[src/rtl/button_pkg.sv]
// Shared button front-end types and default timing constants.
// Default counts are also used by the blinker timer.
package button_pkg;

    typedef enum logic [1:0] {
        IDLE,
        PRESS_WAIT,
        HELD,
        RELEASE_WAIT
    } btn_state_t;

    localparam int DEF_DEBOUNCE_CYCLES = 1000;
    localparam int DEF_REPEAT_DELAY    = 50000000;
    localparam int DEF_REPEAT_PERIOD   = 12500000;

endpackage

[src/rtl/debounce_channel.sv]
// One button: 2-FF sync, debounce FSM, registered press pulse.
// Auto-repeat while held is built only with AUTO_REPEAT_EN defined.
module debounce_channel
    import button_pkg::*;
#(
    parameter int DEBOUNCE_CYCLES = DEF_DEBOUNCE_CYCLES,
    parameter int REPEAT_DELAY    = DEF_REPEAT_DELAY,
    parameter int REPEAT_PERIOD   = DEF_REPEAT_PERIOD
) (
    input  logic clk,
    input  logic rst,
    input  logic raw,
    output logic level,
    output logic press
);

    localparam int CW = $clog2(DEBOUNCE_CYCLES + 1);
    localparam logic [CW-1:0] CNT_MAX  = CW'(DEBOUNCE_CYCLES);
    localparam logic [CW-1:0] CNT_LAST = CW'(DEBOUNCE_CYCLES - 1);
    localparam bit SINGLE = (DEBOUNCE_CYCLES == 1);

    logic          s1, s2;
    btn_state_t    state, state_n;
    logic [CW-1:0] cnt, cnt_n, cnt_inc;
    logic          accept;
    logic          rep_hit;

    always_ff @(posedge clk) begin
        if (!rst) begin
            s1 <= 1'b0;
            s2 <= 1'b0;
        end else begin
            s1 <= raw;
            s2 <= s1;
        end
    end

    always_ff @(posedge clk) begin
        if (!rst) begin
            state <= IDLE;
            cnt   <= '0;
            press <= 1'b0;
        end else begin
            state <= state_n;
            cnt   <= cnt_n;
            press <= accept | rep_hit;
        end
    end

    // cnt holds stable samples already seen; the current one completes the run
    assign cnt_inc = (cnt == CNT_MAX) ? cnt : cnt + 1'b1;

    always_comb begin
        state_n = state;
        cnt_n   = cnt;
        accept  = 1'b0;
        unique case (state)
            IDLE: begin
                if (s2) begin
                    if (SINGLE) begin
                        state_n = HELD;
                        accept  = 1'b1;
                    end else begin
                        state_n = PRESS_WAIT;
                        cnt_n   = CW'(1);
                    end
                end
            end
            PRESS_WAIT: begin
                if (!s2) begin
                    state_n = IDLE;
                    cnt_n   = '0;
                end else if (cnt == CNT_LAST) begin
                    state_n = HELD;
                    cnt_n   = '0;
                    accept  = 1'b1;
                end else begin
                    cnt_n = cnt_inc;
                end
            end
            HELD: begin
                if (!s2) begin
                    if (SINGLE) begin
                        state_n = IDLE;
                    end else begin
                        state_n = RELEASE_WAIT;
                        cnt_n   = CW'(1);
                    end
                end
            end
            RELEASE_WAIT: begin
                if (s2) begin
                    state_n = HELD;
                    cnt_n   = '0;
                end else if (cnt == CNT_LAST) begin
                    state_n = IDLE;
                    cnt_n   = '0;
                end else begin
                    cnt_n = cnt_inc;
                end
            end
            default: begin
                state_n = IDLE;
                cnt_n   = '0;
            end
        endcase
    end

    always_comb begin
        level = (state == HELD) || (state == RELEASE_WAIT);
    end

`ifdef AUTO_REPEAT_EN
    localparam int HMAX = (REPEAT_DELAY > REPEAT_PERIOD) ?
                          REPEAT_DELAY : REPEAT_PERIOD;
    localparam int HW = $clog2(HMAX + 1);

    logic [HW-1:0] hc, hc_inc, hc_target;
    logic          rep;
    logic          holding;

    assign holding   = (state == HELD) && (state_n == HELD);
    assign hc_inc    = hc + 1'b1;
    assign hc_target = rep ? HW'(REPEAT_PERIOD) : HW'(REPEAT_DELAY);
    assign rep_hit   = holding && (hc_inc == hc_target);

    always_ff @(posedge clk) begin
        if (!rst || !holding) begin
            hc  <= '0;
            rep <= 1'b0;
        end else if (rep_hit) begin
            hc  <= '0;
            rep <= 1'b1;
        end else begin
            hc <= hc_inc;
        end
    end
`else
    logic unused_repeat_cfg;
    assign unused_repeat_cfg = ^{REPEAT_DELAY, REPEAT_PERIOD};
    assign rep_hit = 1'b0;
`endif

endmodule

[src/rtl/button_conditioner.sv]
// Two debounced buttons -> registered shift requests and levels.
// Define AUTO_REPEAT_EN to enable auto-repeat while a button is held.
module button_conditioner
    import button_pkg::*;
#(
    parameter int DEBOUNCE_CYCLES = DEF_DEBOUNCE_CYCLES,
    parameter int REPEAT_DELAY    = DEF_REPEAT_DELAY,
    parameter int REPEAT_PERIOD   = DEF_REPEAT_PERIOD
) (
    input  logic clk,
    input  logic rst,
    input  logic btn_left_raw,
    input  logic btn_right_raw,
    output logic shift_left,
    output logic shift_right,
    output logic left_level,
    output logic right_level
);

    logic l_level, l_press;
    logic r_level, r_press;

    debounce_channel #(
        .DEBOUNCE_CYCLES(DEBOUNCE_CYCLES),
        .REPEAT_DELAY   (REPEAT_DELAY),
        .REPEAT_PERIOD  (REPEAT_PERIOD)
    ) u_left (
        .clk  (clk),
        .rst  (rst),
        .raw  (btn_left_raw),
        .level(l_level),
        .press(l_press)
    );

    debounce_channel #(
        .DEBOUNCE_CYCLES(DEBOUNCE_CYCLES),
        .REPEAT_DELAY   (REPEAT_DELAY),
        .REPEAT_PERIOD  (REPEAT_PERIOD)
    ) u_right (
        .clk  (clk),
        .rst  (rst),
        .raw  (btn_right_raw),
        .level(r_level),
        .press(r_press)
    );

    // simultaneous presses are ambiguous, so drop both
    always_ff @(posedge clk) begin
        if (!rst) begin
            shift_left  <= 1'b0;
            shift_right <= 1'b0;
            left_level  <= 1'b0;
            right_level <= 1'b0;
        end else begin
            shift_left  <= l_press & ~r_press;
            shift_right <= r_press & ~l_press;
            left_level  <= l_level;
            right_level <= r_level;
        end
    end

endmodule

[config.mk]
export PLATFORM = ihp-sg13g2
export DESIGN_NAME = button_conditioner
export DESIGN_NICKNAME = d
export VERILOG_FILES = /design/src/rtl/button_pkg.sv /design/src/rtl/debounce_channel.sv /design/src/rtl/button_conditioner.sv
export SDC_FILE = /design/constraint.sdc
export NUM_CORES = 1
export LEC_CHECK = 0
export ABC_AREA = 1
export ABC_CLOCK_PERIOD_IN_PS = 1200
export BUFFER_PORTS_ARGS = -buffer_cell sg13g2_buf_2
export CAP_MARGIN = 10
export CORE_UTILIZATION = 35
export DETAILED_ROUTE_END_ITERATION = 12
export GPL_ROUTABILITY_DRIVEN = 0
export PLACE_DENSITY_LB_ADDON = 0.1
export RECOVER_POWER = 100
export SYNTH_ARGS = -nofsm -noshare
export SYNTH_HDL_FRONTEND = slang
export SYNTH_SLANG_ARGS = --single-unit
[constraint.sdc]
create_clock -name clk -period 1.2 [get_ports clk]
set_clock_uncertainty 0.1 [all_clocks]
set_input_delay 0.18 -clock clk [delete_from_list [all_inputs] [get_ports clk]]
set_output_delay 0.18 -clock clk [all_outputs]
set_load 0.01 [all_outputs]
**After elaboration in Yosys (flattened, before gate mapping)**

Index checks and enable logic that the tools add are counted.

- Bits in registers: 34
- Bits of input ports: 4
- Word-level logic and storage cells: 78

- Add/sub/neg operators: 2
- Eq/ne operators: 18
- Muxes and demuxes: 30
- Bitwise operators: 4
- Reductions and logical operators: 10

Operators with widths:

| operator | number |
|---|---|
| $mux 10 | 12 |
| $pmux 10 s4 | 2 |
| $eq 10x10->1 const B | 4 |
| $mux 2 | 12 |
| $add 10x1->10 const B | 2 |
| $pmux 2 s4 | 2 |
| $eq 2x2->1 const B | 4 |
| $reduce_and 4->1 | 2 |
| $ne 3x1->1 const B | 2 |
| $ne 3x3->1 const B | 2 |
| $reduce_and 3->1 | 2 |
| $eq 2x1->1 const B | 2 |
| $logic_not 2->1 | 2 |
| $ne 2x1->1 const B | 2 |
| $ne 2x2->1 const B | 2 |
| $reduce_and 2->1 | 2 |
| $and 1x1->1 | 2 |
| $logic_or 1x1->1 | 2 |
| $mux 1 | 2 |
| $not 1->1 | 2 |

**Depth between registers and ports, before layout**

Gate-level depths: netlist of the first run.

- Depth in word-level cells: 5
- Gate-level depth with buffers: 9
- Gate-level depth less buffers: 9

**Cells and area by module**

Synthesis of the first run repeated with hierarchy kept, for this count alone.

- Cell total of the unflattened synthesis: 203
- Area total of the unflattened synthesis: 3102.5 um2

Modules (own cells, without submodules):

| module | instances | cells an instance | area an instance (um2) | seq. area each (um2) |
|---|---|---|---|---|
| debounce_channel | 2 | 94 | 1406.1 | 734.8 |
| button_conditioner | 1 | 15 | 290.3 | 196.0 |

**Worst setup path before layout of the first run**

OpenSTA, ideal clock, no wires.

- Kind: register to register
- From: register u_left.cnt[0]
- To: register u_left.cnt[8]
- Arrival time: 870 ps
- Required time: 981 ps
- Slack: 111 ps
- Stages on the path, launching flop included: 8
- Path buffers: 0
- Clock period less this slack: 1089 ps
- Cells stage by stage: dfrbpq_1 nand3_1 nor3_2 nand2_2 nor3_2 nand2_2 nand2b_2 nor2_2

- Word-level cells in the longest chain between the ends: 5

RTL lines:

| element | line | text |
|---|---|---|
| start, declared | debounce_channel.sv:24 | `logic [CW-1:0] cnt, cnt_n, cnt_inc;` |
| start signal, assigned | debounce_channel.sv:45 | `cnt <= cnt_n;` |
| $add 10x1->10 / $eq 10x10->1 (equally long branches) | debounce_channel.sv:51 | `assign cnt_inc = (cnt == CNT_MAX) ? cnt : cnt + 1'b1;` |
| $mux 10 | debounce_channel.sv:51 |  |
| $mux 10 (*) | debounce_channel.sv:73, debounce_channel.sv:95 |  |
| $mux 10, on equally long branches | debounce_channel.sv:92, debounce_channel.sv:70 |  |
| $pmux 10 s4 (*) | debounce_channel.sv:57 | `unique case (state)` |

Every way passes the cells marked *; elsewhere a longest branch is shown, timed or not.
A chain may end at the register's enable or synchronous reset.

**Final worst setup path of the first run**

- From: register u_right.cnt[0]
- To: register u_right.cnt[7]

- Word-level cells in the longest chain between the ends: 5

RTL lines:

| element | line |
|---|---|
| start, declared | debounce_channel.sv:24 |
| start signal, assigned | debounce_channel.sv:45 |
| $add 10x1->10 / $eq 10x10->1 (equally long branches) | debounce_channel.sv:51 |
| $mux 10 | debounce_channel.sv:51 |
| $mux 10 (*) | debounce_channel.sv:73, debounce_channel.sv:95 |
| $mux 10, on equally long branches | debounce_channel.sv:92, debounce_channel.sv:70 |
| $pmux 10 s4 (*) | debounce_channel.sv:57 |

Marks and branches as above.

==> results of run 1 <==
layout make-up:
| type | instances | area (um2) |
|---|---|---|
| fill | 534 | 4590 |
| sequential | 34 | 1670 |
| multi-input combinational | 123 | 1160 |
| timing repair buffer | 37 | 334 |
| tie | 34 | 247 |
| inverter | 27 | 152 |
| clock buffer | 9 | 131 |
| clock inverter | 6 | 32.7 |
report_power, final:
part	switching, mW	internal, mW
Sequential	0.00372	1.54
Clock	0.277	0.289
Combinational	0.0436	0.0245
layer usage:
metal	vias up	GRT usage (%)	share of wire (%)	wire length, um
Metal3	6	7.18	47	2040
Metal2	562	9.80	52	2290
Metal4	0	0	0.89	39
Metal5	-	0	0	0
Metal1	758	-	-	-
cells in the final DEF, fill, tap and decap left out, drive strengths merged:
cell / Yosys / final
xnor2: 5 / 5
nor2: 29 / 29
nand2: 32 / 32
nand3b: 2 / 2
xor2: 1 / 1
a221oi: 2 / 2
nor3: 12 / 12
dlygate4sd3: 0 / 2
inv: 27 / 33
and3: 1 / 1
o21ai: 8 / 8
tiehi: 1 / 34
a22oi: 6 / 6
nand2b: 3 / 3
buf: 2 / 44
a21oi: 6 / 6
and2: 1 / 1
nand4: 3 / 3
nand3: 9 / 9
dfrbpq: 34 / 34
nor2b: 3 / 3
flip-flops by register name (all words and copies together), names as in the netlist:
signal         cells
u_left.press       1
shift_left         1
u_right.s1         1
u_left.state       2
shift_right        1
u_left.cnt        10
u_right.cnt       10
left_level         1
right_level        1
u_right.state      2
u_left.s1          1
u_right.press      1
u_right.s2         1
u_left.s2          1
worst min path at each step:
stage,startpoint,slack (ns),cells past startpoint,to
6_report,rst,0.05,3,u_left.s2
5_1_grt,rst,0.05,3,u_left.s2
4_1_cts,rst,0.05,3,u_left.s2
3_5_place_dp,u_left.press,0.15,1,shift_right
3_3_place_gp,u_left.s1,0.14,2,u_left.s2
2_1_floorplan,u_left.press,0.13,1,shift_right
kinds of logic after synthesis:
kind of cell           count (synthesis)  share of synthesized area [%]
buffers and inverters                 29                           5.49
other                                  1                          0.244
XOR/XNOR                               6                           2.93
flip-flops                            34                           56.0
AO/OA/AOI/OAI                         22                           7.43
AND/OR/NAND/NOR                       95                           27.9
stage by stage:
step	area [um2]	worst slack, ns	hold WS [ns]	util, %
floorplan	3220	0.111	0.133	-
global placement	3410	-0.0107	0.145	41.1
detailed placement	3410	0.0142	0.146	41.1
CTS	3630	0.00359	0.0511	43.6
global route	3720	-0.0803	0.0492	44.8
finish	3720	0.0151	0.0546	44.8
critical path, stage by stage, from the launching register on:
cell,delay (ns)
dfrbpq_2,0.20
nand2_2,0.07
nor2_2,0.12
nand3_1,0.13
inv_2,0.05
nand3_1,0.14
nor2_1,0.11
nor2_1,0.06
nor3_2,0.08
repair_timing:
item,CTS,global route
resized for setup,0,8
setup buffers,2,9
endpoints found under the setup margin,1,14
hold buffers,2,0
endpoints found under the hold margin,2,0
pin swaps,1,8
==> results.py, run 1 <==
metrics = {
    "sta": {
        "setup_tns_ns": 0,
        "fin_crit_ns": 1.18,
        "drv_fanout": 0,
        "fmaxAchievable_mhz": 844,
        "slew_violations": 0,
        "max_slew.worst_pin.slew_ns": 0.212,
        "setup_viol": 0,
        "finalHoldViolCount": 0,
        "rsz0062_at_grt": "yes",
        "final.period_utilization_pct": 98.7,
        "max_slew_margin_pct": 91.5,
    },
    "pwr": {
        "power_density_nw_per_um2": 585,
        "total_power_mw": 2.18,
        "ir_drop_mv": 2.96,
        "p_leak_nw": 294,
    },
    "floorplan": {
        "die_width_um": 127,
        "nWellTaps": 0,
        "fp.dieH_um": 127,
        "die_area_um2": 16200,
        "rows": 24,
        "start_util_pct": 35.8,
        "io_pins": 8,
        "coreArea_um2": 8320,
    },
    "grt": {
        "grt_usage_pct": 4.18,
        "grt_pass1_vias": 1375,
        "overflow": 0,
        "antenna_found_initial": 0,
        "grt_max_degree": 9,
        "grt_pass1_wl_um": 7320,
    },
    "worst_setup_path": {
        "critPathCaptureType": "flip-flop",
        "critPathMaxFanout": 4,
        "r2r_cells": 8,
        "crit_end": "u_right.cnt[7]",
        "r2r_end": "u_right.cnt[7]",
        "critPathLaunch": "u_right.cnt[0]",
        "reg2reg_slack_ns": 0.02,
        "worst-setup-path-type": "flip-flop to flip-flop",
        "required_ns": 1.19,
        "r2r-start": "u_right.cnt[0]",
        "cp.arrival_ns": 1.18,
        "cp-start-kind": "flip-flop",
    },
    "detailed_routing": {
        "drc_errors": 0,
        "drt_iter0_drc": 73,
        "via_count": 1326,
        "vias_per_cell": 4.91,
        "firstDrtPassIters": 4,
        "drt_wl_total_um": 4370,
        "wl_per_cell_um": 16.2,
        "ant_nets": 0,
    },
    "yosys": {
        "yosysTopAreaCellShare_pct": 56.0,
        "synth_seq_cells": 34,
        "syn_area_um2": 2980,
        "ys_types": 26,
        "synth_common_cells": "dfrbpq_1 (34), nand2_1 (29), inv_1 (26)",
        "syn_area_per_cell_um2": 15.9,
        "ys_warn_count": 1,
        "synthFlopType": "dfrbpq_1",
        "ys_seq_area_share_pct": 56.0,
        "synthMostInstantiatedCell": "dfrbpq_1",
        "synthCells": 187,
        "yosysTopAreaCell": "dfrbpq_1",
        "synthTopCellsByArea": "dfrbpq_1 (56%), nand2_1 (7.1%), nor2_1 (6.1%), inv_1 (4.8%), nand3_1 (2.7%)",
    },
    "clock_network": {
        "cts_buffers": 9,
        "cts_tree": "done",
        "cts.reportedPaths.clkPinSlew_ns": 0.04,
        "cts_buffer_depth": 2,
        "clock-root-buffer": "buf_4",
        "htree_levels": 3,
        "numClockSinks": 34,
        "clock_latency_ns": 0.22,
    },
    "finish": {
        "fin_cells": 270,
        "syn_to_final_growth_pct": 25.2,
        "diodes": 0,
        "layout.nets": 270,
        "drive_gt1_share_pct": 15.9,
    },
    "place": {
        "place.detailed.hpwl_um": 3120,
        "numPortBuffers": 7,
        "place_inst": 242,
    },
    "hold_path": {
        "min_path_type": "primary input to flip-flop",
    },
    "flow_run": {
        "max-cap-violations": 0,
    },
    "outcome": {
        "outcome": "finished clean",
    },
}
Power figures use the tool's default switching activity.
==> run 2: changes to the inputs <==
CORE_ASPECT_RATIO = 1.4   (was not set)
==> run 2 against run 1 <==
- register-to-register slack improved by 0.05 ns
- critical path depth grew 1
- utilization up 0.73 points
- non-clock buffer count grew 4
- die area up 0.56%
- routed wire length down 2.3%
- total power barely moved
- final cell count increased by 1.5%
- design area about the same
- highest routed layer unchanged
==> results.py, run 2 (same netlist as run 1, synthesis figures left out) <==
metrics = {
    "floorplan": {
        "rows": 28,
        "coreArea_um2": 8180,
        "die_area_um2": 16300,
        "nWellTaps": 0,
        "fp.dieH_um": 144,
        "die_width_um": 113,
        "io_pins": 8,
        "start_util_pct": 36.4,
    },
    "finish": {
        "drive_gt1_share_pct": 14.2,
        "layout.nets": 274,
        "top_regs": "u_left.cnt: 10 flops, u_right.cnt: 10 flops",
        "fin_cells": 274,
        "final_common_cell": "buf_1",
        "final_util_pct": 45.5,
        "syn_to_final_growth_pct": 25.1,
        "final_cell_mix": "buf_1 (36), tiehi (34), inv_1 (31), nand2_1 (28), dfrbpq_1 (27)",
        "diodes": 0,
        "nFillCells": 547,
    },
    "clock_network": {
        "htree_levels": 3,
        "cts_buffer_depth": 2,
        "cts_buffers": 9,
        "clock-root-buffer": "buf_4",
        "cts_tree": "done",
        "numClockSinks": 34,
        "clock_latency_ns": 0.23,
        "cts.reportedPaths.clkPinSlew_ns": 0.04,
    },
    "sta": {
        "fin_crit_ns": 1.13,
        "setup_viol": 0,
        "max_slew_margin_pct": 92.8,
        "fmaxAchievable_mhz": 882,
        "rsz0062_at_grt": "yes",
        "drv_fanout": 0,
        "setup_tns_ns": 0,
        "max_slew.worst_pin.slew_ns": 0.180,
        "slew_violations": 0,
        "final.period_utilization_pct": 94.5,
        "finalHoldViolCount": 0,
    },
    "pwr": {
        "sw_frac_of_total_pct": 14.8,
        "pwr-share-seq_pct": 71.1,
        "p_sw_mw": 0.323,
        "p_comb_share_pct": 3.0,
        "p_int_mw": 1.86,
        "power_density_nw_per_um2": 585,
        "p_clk_share_pct": 26.0,
        "p_leak_nw": 281,
        "ir_drop_mv": 3.23,
        "total_power_mw": 2.18,
    },
    "place": {
        "place_inst": 243,
        "numPortBuffers": 7,
        "place.detailed.hpwl_um": 3080,
    },
    "detailed_routing": {
        "vias_per_cell": 4.88,
        "drt_wl_total_um": 4270,
        "firstDrtPassIters": 4,
        "drc_errors": 0,
        "via_count": 1338,
        "drt_iter0_drc": 71,
        "ant_nets": 0,
        "wl_per_cell_um": 15.6,
    },
    "worst_setup_path": {
        "cp-start-kind": "flip-flop",
        "critPathMaxFanout": 4,
        "critPathCaptureType": "flip-flop",
        "r2r_cells": 9,
        "cp.arrival_ns": 1.14,
        "max_stage_delay_ns": 0.20,
        "critical-path-top-delay-family": "simple AND/OR/NAND/NOR gates",
        "worst-setup-path-type": "flip-flop to flip-flop",
        "reg2reg_slack_ns": 0.07,
        "cpMaxStageDelayCell": "dfrbpq_2",
        "path_cells": "nand2_2 > nor2_2 > inv_1 > nor2_2 > nand2_1 > nand2_1 > inv_1 > o21ai_1 > nor3_1",
        "required_ns": 1.20,
        "r2r_end": "u_right.cnt[6]",
        "path_buf_inv": 2,
        "r2r-start": "u_right.cnt[0]",
    },
    "grt": {
        "use_metal2_pct": 9.96,
        "busiest_layer": "Metal2",
        "grt_max_degree": 9,
        "grt_pass1_vias": 1372,
        "overflow": 0,
        "antenna_found_initial": 0,
        "grt_pass1_wl_um": 7200,
        "use_metal4_pct": 0,
        "grt_use_metal3_pct": 6.61,
        "grt_usage_pct": 4.07,
    },
    "hold_path": {
        "min_to": "u_right.s1",
        "min_path_type": "primary input to flip-flop",
        "min_from": "rst",
        "holdPathStages": 3,
    },
    "outcome": {
        "outcome": "finished clean",
    },
    "flow_run": {
        "max-cap-violations": 0,
    },
}
-- run 2: cell types whose count changed in the layout (fill, tap and decap cells not counted) --
cell / previous run / this run
dfrbpq_2: 2 / 7
inv_2: 3 / 2
buf_1: 23 / 36
buf_8: 1 / 0
nand2_1: 29 / 28
inv_1: 30 / 31
buf_4: 11 / 9
dfrbpq_1: 32 / 27
buf_2: 9 / 3
nand2_2: 3 / 4
-- run 2: worst min-delay path: cells and delay by family --
family,cells,cell delay (ns)
buf+inv,2,0.13
simple gates,1,0.05
-- run 2: area by class of cell --
class                      count  area, um2  area share, %
tie                           34        247           6.63
clock inverter                 6       32.7          0.877
inverter                      27        151           4.04
sequential                    34       1680           45.1
clock buffer                   9        131           3.51
timing repair buffer          41        321           8.63
multi-input combinational    123       1160           31.2
-- run 2: stage by stage --
step | instance area (um2) | worst slack, ns | hold slack, ns
finish | 3720 | 0.0658 | 0.0645
global route | 3720 | -0.0391 | 0.0674
CTS | 3590 | 0.0272 | 0.0255
detailed placement | 3400 | 0.0441 | 0.145
global placement | 3400 | 0.0581 | 0.143
floorplan | 3220 | 0.111 | 0.133
-- run 2: worst max-delay path by stage --
stage / start / to / slack (ns) / cells after the start
after floorplan: u_left.cnt[0] / u_left.cnt[8] / 0.11 / 7
after global placement: u_right.cnt[0] / u_right.cnt[8] / 0.06 / 8
after detailed placement: u_right.cnt[0] / u_right.cnt[7] / 0.04 / 8
after CTS: u_right.cnt[0] / u_right.cnt[8] / 0.03 / 9
after global routing: u_right.cnt[1] / u_right.cnt[6] / -0.04 / 9
final: u_right.cnt[0] / u_right.cnt[6] / 0.07 / 9
-- run 2: what timing repair did --
action | CTS | global route
setup buffers | 0 | 15
endpoints found under the setup margin | 0 | 10
hold endpoints to repair | 2 | 0
resized for setup | 0 | 13
hold buffers | 2 | 0
-- run 2: metal layers --
layer	vias up	routed length [um]
Metal1	771	-
Metal2	556	2400
Metal5	-	0
Metal3	11	1840
Metal4	0	34
-- run 2: power by group through the flow --
| stage | clock [mW] | sequential (mW) | combinational [mW] |
|---|---|---|---|
| 5_1_grt | 0.647 | 1.55 | 0.0753 |
| 4_1_cts | 0.592 | 1.55 | 0.0604 |
| 3_3_place_gp | 0 | 1.56 | 0.0569 |
| 6_report | 0.566 | 1.55 | 0.0647 |
| 3_5_place_dp | 0 | 1.56 | 0.0565 |
| 2_1_floorplan | 0 | 1.56 | 0.0377 |
==> run 3: changes to the inputs <==
SYNTH_HIERARCHICAL = 1   (was not set)
==> run 3 against run 2 <==
- utilization decreased by 1.2 points
- worst hold slack gained 0.045 ns
- design area is 3.3% higher
- critical path type unchanged
==> results.py, run 3 <==
metrics = {
    "outcome": {
        "outcome": "finished clean",
    },
    "detailed_routing": {
        "drt_wl_total_um": 4620,
        "vias_per_cell": 4.99,
        "drc_errors": 0,
        "dr_wl_metal4_um": 86,
        "wirelength_metal2_um": 2760,
        "wl_per_cell_um": 16.0,
        "ant_nets": 0,
        "wl_metal3_um": 1770,
        "firstDrtPassIters": 4,
        "via_count": 1441,
        "drt_iter0_drc": 50,
    },
    "worst_setup_path": {
        "path_buf_inv": 0,
        "critical-path-top-delay-family": "simple AND/OR/NAND/NOR gates",
        "crit_top_cell": "nor3_2",
        "path_cells": "nand3_1 > nor3_2 > nand2b_2 > nor3_2 > nor2_1 > nor2_2",
        "r2r_cells": 6,
        "reg2reg_slack_ns": 0.04,
        "cp.arrival_ns": 1.17,
        "cpMaxStageDelayCell": "nor3_2",
        "required_ns": 1.21,
        "r2r_end": "u_left/cnt[8]",
        "max_stage_delay_ns": 0.24,
        "cp-start-kind": "flip-flop",
        "r2r-start": "u_left/cnt[2]",
        "worst-setup-path-type": "flip-flop to flip-flop",
        "critPathCaptureType": "flip-flop",
        "critPathMaxFanout": 6,
    },
    "sta": {
        "slew_violations": 0,
        "setup_viol": 0,
        "finalHoldViolCount": 0,
        "fin_crit_ns": 1.16,
        "max_slew.worst_pin.slew_ns": 0.205,
        "fmaxAchievable_mhz": 866,
        "rsz0062_at_grt": "yes",
        "setup_tns_ns": 0,
        "drv_fanout": 0,
        "final.period_utilization_pct": 96.3,
        "max_slew_margin_pct": 91.8,
    },
    "place": {
        "numPortBuffers": 7,
        "place.detailed.hpwl_um": 3320,
    },
    "finish": {
        "syn_to_final_growth_pct": 23.9,
        "final_common_cell": "nand2_1",
        "layout.nets": 289,
        "drive_gt1_share_pct": 15.6,
        "final_util_pct": 44.3,
        "final_cell_mix": "nand2_1 (37), buf_1 (36), tiehi (34), inv_1 (32), dfrbpq_1 (31)",
        "diodes": 0,
        "top_regs": "u_left/cnt: 10 flops, u_right/cnt: 10 flops",
    },
    "floorplan": {
        "die_width_um": 115,
        "fp.dieH_um": 146,
        "coreArea_um2": 8680,
        "io_pins": 8,
        "nWellTaps": 0,
        "rows": 29,
        "die_area_um2": 16800,
        "start_util_pct": 35.7,
    },
    "pwr": {
        "ir_drop_mv": 3.89,
        "power_density_nw_per_um2": 571,
        "total_power_mw": 2.19,
        "p_leak_nw": 305,
    },
    "grt": {
        "grt_usage_pct": 4.17,
        "grt_pass1_wl_um": 7470,
        "overflow": 0,
        "grt_pass1_vias": 1365,
        "grt_max_degree": 9,
        "antenna_found_initial": 0,
    },
    "yosys": {
        "ys_warn_count": 5,
        "synthMostInstantiatedCell": "nand2_1",
        "synthFlopType": "dfrbpq_1",
        "syn_area_per_cell_um2": 15.3,
        "ys_types": 22,
        "syn_area_um2": 3100,
        "yosysTopAreaCellShare_pct": 53.7,
        "synthCells": 203,
        "synth_common_cells": "nand2_1 (40), dfrbpq_1 (34), inv_1 (26), nor2_1 (26), o21ai_1 (10)",
        "ys_seq_area_share_pct": 53.7,
        "yosysTopAreaCell": "dfrbpq_1",
        "synth_seq_cells": 34,
        "synthTopCellsByArea": "dfrbpq_1 (54%), nand2_1 (9.4%), nor2_1 (6.1%), inv_1 (4.6%), nor3_2 (4.2%)",
    },
    "hold_path": {
        "min_from": "rst",
        "min_path_type": "primary input to flip-flop",
        "min_to": "shift_left",
        "holdPathStages": 3,
    },
    "clock_network": {
        "cts_buffer_depth": 2,
        "cts_tree": "done",
        "numClockSinks": 34,
        "cts_buffers": 9,
        "clock_latency_ns": 0.23,
        "clock-root-buffer": "buf_4",
        "htree_levels": 3,
        "cts.reportedPaths.clkPinSlew_ns": 0.04,
    },
    "flow_run": {
        "max-cap-violations": 0,
    },
}
-- run 3: cells by family after synthesis --
| logic type | share of synthesized area [%] |
|---|---|
| AND/OR/NAND/NOR | 30.3 |
| AO/OA/AOI/OAI | 8.42 |
| XOR/XNOR | 0.936 |
| buffers and inverters | 5.97 |
| flip-flops | 53.7 |
| other | 0.702 |
-- run 3: worst reg2reg max path: stages (launching register included) --
cell and delay (ns):
dfrbpq_2 0.19, nand3_1 0.18, nor3_2 0.24, nand2b_2 0.11
nor3_2 0.11, nor2_1 0.06, nor2_2 0.05
-- run 3: layout make-up --
class	instances	area [um2]
repair buffers	42	330
clock inverters	6	32.7
tie cells	34	247
clock buffers	9	131
fillers	571	4840
inverters	30	171
multi-input cells	134	1260
flip-flops and latches	34	1670
-- run 3: power breakdown --
| group | total (mW) | switching (mW) | internal (mW) |
|---|---|---|---|
| sequential | 1.55 | 0.00293 | 1.54 |
| clock | 0.581 | 0.291 | 0.290 |
| combinational | 0.0680 | 0.0486 | 0.0193 |
-- run 3: stage by stage --
| stage | hold WS [ns] | setup WS, ns | cells | area, um2 |
|---|---|---|---|---|
| global route | 0.105 | -0.0453 | 289 | 3840 |
| finish | 0.109 | 0.0446 | 289 | 3840 |
| detailed placement | 0.155 | 0.0529 | 264 | 3560 |
| CTS | 0.0562 | 0.0245 | 281 | 3760 |
| floorplan | 0.141 | 0.135 | 234 | 3330 |
| global placement | 0.155 | 0.0626 | 264 | 3560 |
-- run 3: repair_timing --
item	CTS	global route
gates resized for setup	0	11
hold endpoints to repair	2	0
hold buffers	2	0
setup endpoints to repair	0	17
setup buffers	0	8
-- run 3: how the worst max path moves through the flow --
stage,start,to,slack [ns],cells past startpoint
3_5_place_dp,u_left/cnt[1],u_left/cnt[8],0.05,6
3_3_place_gp,u_left/cnt[1],u_left/cnt[8],0.06,6
4_1_cts,u_left/cnt[1],u_left/cnt[8],0.02,6
2_1_floorplan,u_left/cnt[0],u_left/cnt[8],0.13,6
6_report,u_left/cnt[2],u_left/cnt[8],0.04,6
5_1_grt,u_left/cnt[1],u_left/cnt[8],-0.05,6
-- run 3: layer usage --
| metal | track usage, % | vias to the layer above | part of all wire, % |
|---|---|---|---|
| Metal1 | - | 818 | - |
| Metal2 | 10.9 | 601 | 60 |
| Metal3 | 6.20 | 22 | 38 |
| Metal4 | 0 | 0 | 1.9 |
| Metal5 | 0 | - | 0 |
